--- config.mk ---
export PLATFORM = asap7
export DESIGN_NAME = local_flit_port
export DESIGN_NICKNAME = d
export VERILOG_FILES = /design/src/rtl/node_pkg.sv /design/src/rtl/sync_fifo.sv /design/src/rtl/local_flit_port.sv
export SDC_FILE = /design/constraint.sdc
export NUM_CORES = 1
export LEC_CHECK = 0
export BUFFER_PORTS_ARGS = -buffer_cell BUFx4_ASAP7_75t_R
export CORE_UTILIZATION = 49
export CORNER = WC
export CTS_BUF_LIST = BUFx4_ASAP7_75t_R
export DETAILED_ROUTE_END_ITERATION = 16
export GPL_TIMING_DRIVEN = 0
export MAX_ROUTING_LAYER = M5
export PLACE_DENSITY = 0.78
export RECOVER_POWER = 100
export SYNTH_ARGS = -nofsm -noshare
export SYNTH_HDL_FRONTEND = slang
export SYNTH_SLANG_ARGS = --single-unit
--- constraint.sdc ---
# times in ps, capacitances in fF
create_clock -name clk -period 671 [get_ports clk]
set_clock_uncertainty 5 [all_clocks]
set_input_delay 100.65 -clock clk [delete_from_list [all_inputs] [get_ports clk]]
set_output_delay 100.65 -clock clk [all_outputs]
set_load 2 [all_outputs]
--- src/rtl/node_pkg.sv ---
// Types shared by the router, the links and the local flit ports of one node.
package node_pkg;

  localparam int FLIT_SIZE = 82;

  typedef logic [FLIT_SIZE-1:0] flit_t;

  typedef enum logic {
    IDLE = 1'b0,
    GAP  = 1'b1
  } issueState_t;

endpackage

--- src/rtl/sync_fifo.sv ---
// Single-clock FIFO with registered read data; the popped word is valid the
// cycle after the pop.
module sync_fifo #(
  parameter int WIDTH = 8,
  parameter int DEPTH = 8
) (
  input  logic                     clk,
  input  logic                     rst,
  input  logic                     i_push,
  input  logic [WIDTH-1:0]         i_pushData,
  input  logic                     i_pop,
  output logic [WIDTH-1:0]         o_popData,
  output logic                     o_full,
  output logic                     o_empty,
  output logic [$clog2(DEPTH):0]   o_count
);

  localparam int AW = $clog2(DEPTH);
  localparam int CW = AW + 1;

  logic [WIDTH-1:0] r_mem [DEPTH];
  logic [AW-1:0]    r_wrPtr;
  logic [AW-1:0]    r_rdPtr;
  logic [CW-1:0]    r_count;
  logic [WIDTH-1:0] r_popData;
  logic             w_wrEn;
  logic             w_rdEn;

  assign o_full    = (r_count == CW'(DEPTH));
  assign o_empty   = (r_count == '0);
  assign o_count   = r_count;
  assign o_popData = r_popData;

  // A full FIFO can still take a write when a read frees a slot the same cycle.
  assign w_wrEn = i_push && (!o_full || i_pop);
  assign w_rdEn = i_pop && !o_empty;

  always_ff @(posedge clk) begin
    if (w_wrEn) begin
      r_mem[r_wrPtr] <= i_pushData;
    end
  end

  always_ff @(posedge clk) begin
    if (rst) begin
      r_wrPtr   <= '0;
      r_rdPtr   <= '0;
      r_count   <= '0;
      r_popData <= '0;
    end else begin
      if (w_wrEn) begin
        r_wrPtr <= r_wrPtr + AW'(1);
      end
      if (w_rdEn) begin
        r_popData <= r_mem[r_rdPtr];
        r_rdPtr   <= r_rdPtr + AW'(1);
      end
      case ({w_wrEn, w_rdEn})
        2'b10:   r_count <= r_count + CW'(1);
        2'b01:   r_count <= r_count - CW'(1);
        default: r_count <= r_count;
      endcase
    end
  end

endmodule

--- src/rtl/local_flit_port.sv ---
// Local endpoint of one router direction: paced injection from a host FIFO,
// registered ejection toward the host, and wrap-around flit counters.
module local_flit_port #(
  parameter int FLIT_SIZE  = node_pkg::FLIT_SIZE,
  parameter int DEPTH      = 8,
  parameter int INJECT_GAP = 0
) (
  input  logic                 clk,
  input  logic                 rst,
  input  logic                 enable,
  input  logic [FLIT_SIZE-1:0] host_flit,
  input  logic                 host_valid,
  output logic                 host_ready,
  output logic [FLIT_SIZE-1:0] inject,
  output logic                 inject_valid,
  input  logic [FLIT_SIZE-1:0] eject,
  input  logic                 eject_valid,
  output logic [FLIT_SIZE-1:0] rx_flit,
  output logic                 rx_valid,
  output logic [31:0]          tx_count,
  output logic [31:0]          rx_count
);

  import node_pkg::*;

  localparam int CW = $clog2(DEPTH) + 1;
  localparam int GW = $clog2(INJECT_GAP + 2);

  logic                 w_push;
  logic                 w_pop;
  logic                 w_fifoFull;
  logic                 w_fifoEmpty;
  logic [CW-1:0]        w_fifoCount;
  logic [FLIT_SIZE-1:0] w_fifoData;
  logic [CW-1:0]        w_countNext;

  issueState_t          r_state;
  issueState_t          w_stateNext;
  logic [GW-1:0]        r_gapCount;
  logic [GW-1:0]        w_gapNext;

  logic                 r_hostReady;
  logic                 r_popPending;
  logic [FLIT_SIZE-1:0] r_inject;
  logic                 r_injectValid;
  logic [FLIT_SIZE-1:0] r_rxFlit;
  logic                 r_rxValid;
  logic [31:0]          r_txCount;
  logic [31:0]          r_rxCount;

  assign w_push      = host_valid && r_hostReady && !w_fifoFull;
  assign w_countNext = w_fifoCount + CW'(w_push) - CW'(w_pop);

  sync_fifo #(
    .WIDTH (FLIT_SIZE),
    .DEPTH (DEPTH)
  ) u_fifo (
    .clk        (clk),
    .rst        (rst),
    .i_push     (w_push),
    .i_pushData (host_flit),
    .i_pop      (w_pop),
    .o_popData  (w_fifoData),
    .o_full     (w_fifoFull),
    .o_empty    (w_fifoEmpty),
    .o_count    (w_fifoCount)
  );

  // The gap counter runs regardless of enable so pacing is never stretched.
  always_comb begin
    w_stateNext = r_state;
    w_gapNext   = r_gapCount;
    w_pop       = 1'b0;
    case (r_state)
      IDLE: begin
        if (!w_fifoEmpty && enable) begin
          w_pop = 1'b1;
          if (INJECT_GAP > 0) begin
            w_stateNext = GAP;
            w_gapNext   = GW'(INJECT_GAP);
          end
        end
      end
      GAP: begin
        w_gapNext = r_gapCount - GW'(1);
        if (r_gapCount <= GW'(1)) begin
          w_stateNext = IDLE;
        end
      end
      default: begin
        w_stateNext = IDLE;
        w_gapNext   = '0;
      end
    endcase
  end

  always_ff @(posedge clk) begin
    if (rst) begin
      r_state    <= IDLE;
      r_gapCount <= '0;
    end else begin
      r_state    <= w_stateNext;
      r_gapCount <= w_gapNext;
    end
  end

  // The popped word arrives from the FIFO one cycle after the pop, so the
  // pending flag lines it up with the inject register load.
  always_ff @(posedge clk) begin
    if (rst) begin
      r_hostReady   <= 1'b0;
      r_popPending  <= 1'b0;
      r_inject      <= '0;
      r_injectValid <= 1'b0;
      r_rxFlit      <= '0;
      r_rxValid     <= 1'b0;
      r_txCount     <= '0;
      r_rxCount     <= '0;
    end else begin
      r_hostReady   <= (w_countNext < CW'(DEPTH));
      r_popPending  <= w_pop;
      r_injectValid <= r_popPending;
      if (r_popPending) begin
        r_inject  <= w_fifoData;
        r_txCount <= r_txCount + 32'd1;
      end
      r_rxFlit  <= eject;
      r_rxValid <= eject_valid;
      if (eject_valid) begin
        r_rxCount <= r_rxCount + 32'd1;
      end
    end
  end

  assign host_ready   = r_hostReady;
  assign inject       = r_inject;
  assign inject_valid = r_injectValid;
  assign rx_flit      = r_rxFlit;
  assign rx_valid     = r_rxValid;
  assign tx_count     = r_txCount;
  assign rx_count     = r_rxCount;

endmodule

==> flow_metrics.tcl, run 1 <==
set metrics [dict create \
    outcome "finished clean" \
    grt_pass1_wl_mm 22.74 \
    drtAntennaViolNets 0 \
    final.min_clock_period_ps 578.9 \
    endpoint "u_fifo.r_mem[4][3]" \
    ys_types 26 \
    p_switching_mw 1.089 \
    dpl_cell_area_sq_um 655.8 \
    die_height_um 37.16 \
    routed_wl_mm 15.54 \
    grt_setup_unrepaired "no" \
    slew_headroom_pct 30.10 \
    cap_violations 0 \
    internal-power_mw 2.784 \
    cts_sinks 980 \
    synth-xor-area-share_pct 0.7149 \
    async_flop_share_pct 0 \
    clk_pin_slew_worst_paths_ps 27 \
    postSynthAreaPerCell_sq_um 0.1272 \
    r2r_slack_ps 92 \
    leakage_nw 9294 \
    grt_usage_pct 16.99 \
    overflow 0 \
    hp-class "input pin to flip-flop" \
    p_sw_share_pct 28.05 \
    yosysMostFrequentCell "DFFHQNx1" \
    io_buffers 398 \
    ys_top_cells_by_area "DFFHQNx1 (47%), NAND2x1 (12%), OA211x2 (8.0%), OA21x2 (7.0%), BUFx2 (4.9%)" \
    n_antenna_cell 0 \
    synth_adder_area_share_pct 0.03370 \
    fin_crit_sh_pct 86.27 \
    cp-start-kind "flip-flop" \
    clockBufferDepth 3 \
    yosysSeqAreaShare_pct 47.18 \
    ys_warn_count 1 \
    grt_max_degree 17 \
    rr_worst_depth 7 \
    chipWidth_um 37.16 \
    drc 0 \
    max_freq_mhz 1727 \
    postLayoutCoreUtil_pct 58.56 \
    vias 45180 \
    power_mw 3.882 \
    post_drt_via_cell_ratio 7.264 \
    rows 129 \
    timing.rr.start "u_fifo.o_count[1]" \
    crit_path_end_kind "flip-flop" \
    final_cells 6220 \
    cts_tree "done" \
    placed_cells_incl_taps 5485 \
    fin_setup_tns_ps 0 \
    netlist.area_leader.share_pct 47.18 \
    finalMaxSlewViolations 0 \
    cts_max_level 4 \
    synth_comb_area_leader "simple AND/OR/NAND/NOR gates" \
    path_class "flip-flop to flip-flop" \
    pwr-share-clk_pct 25.4 \
    cp.required_ps 845 \
    drtIter0Drc 1009 \
    route.m4.wl_mm 2.017 \
    core_sq_um 1223 \
    synthFlopType "DFFHQNx1" \
    dp_hpwl_mm 10.61 \
    wl_m3_mm 7.178 \
    area_growth_pct 18.19 \
    cts_setup_buffers 0 \
    worstReg2RegEnd "u_fifo.r_mem[4][3]" \
    yosys.area_share.simple_pct 21.86 \
    synth_compound_area_share_pct 20.49 \
    p_seq_share_pct 47.8 \
    top_level_ports 400 \
    dieArea_sq_um 1381 \
    combPwrFrac_pct 26.8 \
    root_buffer "BUFx4" \
    wl_per_cell_um 2.499 \
    crit_arrival_ps 753 \
    cts_made_buffers 170 \
    synthCells 4764 \
    dr.pass1.iters 4 \
    place_ws_ps 109.2 \
    syn_area_sq_um 605.8 \
    initial_core_util_pct 49.55 \
    hold_violations 0 \
    nets 5972 \
    insertion_delay_ps 193 \
    finalSetupViolations 0 \
    whs_ps 20.22 \
    syn_nets 4934 \
    place_congestion 0.6562 \
    worst_slew_pin_slew_ps 223.7 \
    ir_drop_mv 1.721 \
    path_max_fanout 10 \
    netlist_top_cells_count "DFFHQNx1 (980), NAND2x1 (837), INVx1 (656)" \
    layout-drive-gt1-share_pct 42.90 \
    powerDensity_nw_per_um2 5423 \
    wl_m2_mm 5.805 \
    final_area_sq_um 716.0 \
    first_global_vias 40380 \
    synth_area_leader_cell "DFFHQNx1" \
    synth_seq_cells 980 \
    cp-startpoint "u_fifo.o_count[1]" \
    timing.final.ws_setup_ps 92.10 \
    cts_resized 0 \
]
critical path, stage by stage, from the launching register on:
cell and delay (ps):
DFFHQNx1 108, AND3x1 55, AOI211x1 80, AND4x1 66, BUFx2 81, BUFx2 94
NOR2x1 31, AO21x1 38
sequential cells by signal, summed over array words and instances, names as in the netlist, 3 cells and up:
| signal | count |
|---|---|
| inject | 82 |
| u_fifo.o_popData | 82 |
| rx_count | 32 |
| u_fifo.r_mem | 656 |
| rx_flit | 82 |
| u_fifo.r_wrPtr | 3 |
| tx_count | 32 |
| u_fifo.r_rdPtr | 3 |
| u_fifo.o_count | 4 |
cell usage in the layout (no fill, tap or decap):
master / count
AND2x2: 115
AND3x1: 117
AND3x2: 1
AND4x1: 5
AO211x2: 1
AO21x1: 332
AOI211x1: 4
AOI21x1: 7
AOI221x1: 1
BUFx2: 882
BUFx4: 637
DFFHQNx1: 980
FAx1: 1
INVx1: 656
INVx2: 23
INVx3: 5
NAND2x1: 837
NOR2x1: 251
NOR3x1: 2
OA211x2: 413
OA21x2: 414
OAI21x1: 23
OR2x2: 12
OR3x1: 36
OR4x1: 109
OR5x1: 6
XNOR2x2: 26
XOR2x2: 1
metal layers:
| layer | vias to the layer above | GRT usage (%) | share of wire [%] |
|---|---|---|---|
| M4 | 408 | 4.030 | 13 |
| M3 | 3134 | 25.56 | 46 |
| M1 | 17410 | - | - |
| M2 | 24240 | 31.06 | 37 |
| M5 | 0 | 3.295 | 3.5 |
| M6 | 0 | - | 0 |
| M7 | - | - | 0 |
cell families after synthesis:
group           after synthesis
simple gates               1491
xor+xnor                     27
flops                       980
fa+ha+maj                     1
buf+inv                    1070
compound gates             1195
area by class of cell:
class                           count  area [sq um]
Timing Repair Buffer              866         74.74
Clock inverter                     28         1.706
Buffer                            414         30.18
Clock buffer                      239         24.39
Inverter                          656         28.69
Multi-Input combinational cell   2714         261.1
Tap cell                          323         9.419
Fill cell                        5993         506.6
Sequential cell                   980         285.8
how the worst min path moves through the flow:
stage / startpoint / cells past startpoint / endpoint / slack [ps]
2_1_floorplan: tx_count[27] / 1 / tx_count[27] / 76
3_3_place_gp: tx_count[25] / 1 / tx_count[25] / 81
3_5_place_dp: tx_count[25] / 1 / tx_count[25] / 82
4_1_cts: eject_valid / 4 / rx_count[0] / 0.9
5_1_grt: eject[47] / 5 / rx_flit[47] / 0.06
6_report: host_flit[76] / 4 / u_fifo.r_mem[0][76] / 20
power groups by stage:
stage          Sequential, mW  Combinational [mW]  Clock [mW]
6_report                 1.86                1.04       0.985
5_1_grt                  1.87                1.09        1.04
4_1_cts                  1.86                1.03       0.981
3_5_place_dp             1.90               0.992           0
3_3_place_gp             1.90               0.984           0
2_1_floorplan            1.89               0.786           0
timing repair:
action	in CTS	in global routing
hold buffers	416	52
setup endpoints to repair	0	0
hold endpoints to repair	751	175
Power figures use the tool's default switching activity.
==> run 2, diff against run 1 <==
Settings changed: CORE_UTILIZATION 49 to 62, CTS_CLUSTER_SIZE set to 24, PLACE_DENSITY 0.78 to 0.93.
==> flow_metrics.tcl, run 2 (same netlist as run 1, synthesis figures left out) <==
set metrics [dict create \
    final_cells 6133 \
    dpl_cell_area_sq_um 654.8 \
    rr_worst_depth 7 \
    layout-drive-gt1-share_pct 42.40 \
    regArea_sq_um 285.8 \
    largest_reg_flops 656 \
    root_buffer "BUFx4" \
    powerDensity_nw_per_um2 5475 \
    die_height_um 33.26 \
    hp-class "input pin to flip-flop" \
    wl_m3_mm 7.493 \
    most-common-layout-cells "DFFHQNx1 (980), NAND2x1 (837), BUFx2 (832)" \
    multiInputGateArea_sq_um 261.1 \
    cts_made_buffers 167 \
    fin_crit_sh_pct 91.57 \
    cp-start-kind "flip-flop" \
    grt_max_degree 17 \
    final.min_clock_period_ps 614.4 \
    cts_tree "done" \
    clk_pin_slew_worst_paths_ps 29 \
    fin_setup_tns_ps 0 \
    rows 115 \
    place_ws_ps 90.65 \
    path_max_fanout 10 \
    routed_wl_mm 15.75 \
    worstReg2RegEnd "u_fifo.r_mem[4][5]" \
    io_buffers 398 \
    hold_violations 0 \
    insertion_delay_ps 191 \
    worst_slew_pin_slew_ps 226.3 \
    top_register "u_fifo.r_mem" \
    path_class "flip-flop to flip-flop" \
    wl_per_cell_um 2.568 \
    wl_m2_mm 5.116 \
    cts_max_level 4 \
    dr.pass1.iters 4 \
    area_growth_pct 17.38 \
    crit_path_end_kind "flip-flop" \
    grt_setup_unrepaired "no" \
    layout_commonest_cell "DFFHQNx1" \
    max_freq_mhz 1628 \
    initial_core_util_pct 62.50 \
    drc 0 \
    dieArea_sq_um 1106 \
    overflow 0 \
    clockBufferDepth 3 \
    placed_cells_incl_taps 5450 \
    cts_resized 0 \
    place_congestion 0.6661 \
    cap_violations 0 \
    slew_headroom_pct 29.28 \
    grt_usage_pct 21.65 \
    core_sq_um 969.1 \
    crit_arrival_ps 789 \
    grt_pass1_wl_mm 23.37 \
    nets 5919 \
    top_level_ports 400 \
    chipWidth_um 33.26 \
    dp_hpwl_mm 10.43 \
    timing.final.ws_setup_ps 56.56 \
    drtAntennaViolNets 0 \
    leakage_nw 9241 \
    timing.rr.start "u_fifo.o_count[1]" \
    ir_drop_mv 2.326 \
    final_area_sq_um 711.0 \
    post_drt_via_cell_ratio 7.541 \
    drtIter0Drc 973 \
    finalSetupViolations 0 \
    cp.required_ps 845 \
    r2r_slack_ps 57 \
    finalMaxSlewViolations 0 \
    cts_sinks 980 \
    endpoint "u_fifo.r_mem[4][5]" \
    outcome "finished clean" \
    fill_cells 4032 \
    n_antenna_cell 0 \
    cp-startpoint "u_fifo.o_count[1]" \
    cts_setup_buffers 0 \
    first_global_vias 41770 \
    route.m4.wl_mm 2.578 \
    vias 46250 \
]
[run 2: changes by cell type in the layout (fill, tap and decap cells not counted), sizes merged]
cell	before	now
INV	684	689
BUF	1519	1462
[run 2: power breakdown]
group | internal (mW) | switching (mW) | leakage, nW | total [mW]
Combinational | 0.568 | 0.479 | 5840 | 1.05
Sequential | 1.71 | 0.147 | 2990 | 1.86
Clock | 0.491 | 0.488 | 412 | 0.980
Total | 2.77 | 1.11 | 9240 | 3.89
[run 2: worst max-delay path, cell delays in order (launching register included)]
cell	delay (ps)
DFFHQNx1	111
AND3x1	55
AOI211x1	103
AND4x1	71
BUFx2	79
BUFx2	92
NOR2x1	37
AO21x1	38
[run 2: timing repair]
action                                  CTS  global route
hold buffers                            413             5
endpoints found under the setup margin    0             0
endpoints found under the hold margin   751             5
[run 2: per-layer routing]
| metal | share of wire, % | GRT usage (%) | vias up |
|---|---|---|---|
| M2 | 32 | 37.90 | 24320 |
| M7 | 0 | - | - |
| M5 | 3.6 | 4.211 | 0 |
| M6 | 0 | - | 0 |
| M4 | 16 | 5.365 | 483 |
| M3 | 48 | 33.83 | 4148 |
| M1 | - | - | 17300 |
[run 2: worst min-delay path by stage]
stage	from	endpoint	slack, ps	cells past startpoint
finish	enable	u_fifo.o_count[3]	18	5
global route	enable	u_fifo.o_count[3]	1	5
CTS	eject_valid	rx_valid	0.09	4
detailed placement	tx_count[25]	tx_count[25]	80	1
global placement	tx_count[25]	tx_count[25]	78	1
floorplan	tx_count[27]	tx_count[27]	76	1
[run 2: per-stage QoR]
step	utilization [%]	total power, mW	hold slack, ps
2_1_floorplan	-	2.672	75.96
3_3_place_gp	67.56	2.880	78.50
3_5_place_dp	67.56	2.897	79.59
4_1_cts	73.34	3.857	0.08772
5_1_grt	73.37	3.985	1.035
6_report	73.37	3.893	18.20
[run 2: layout make-up]
type,instances,share of cell area (%)
flip-flops and latches,980,40.19
multi-input cells,2714,36.72
repair buffers,816,9.998
plain buffers,414,4.245
inverters,656,4.035
clock buffers,232,3.330
well taps,288,1.181
clock inverters,33,0.3035
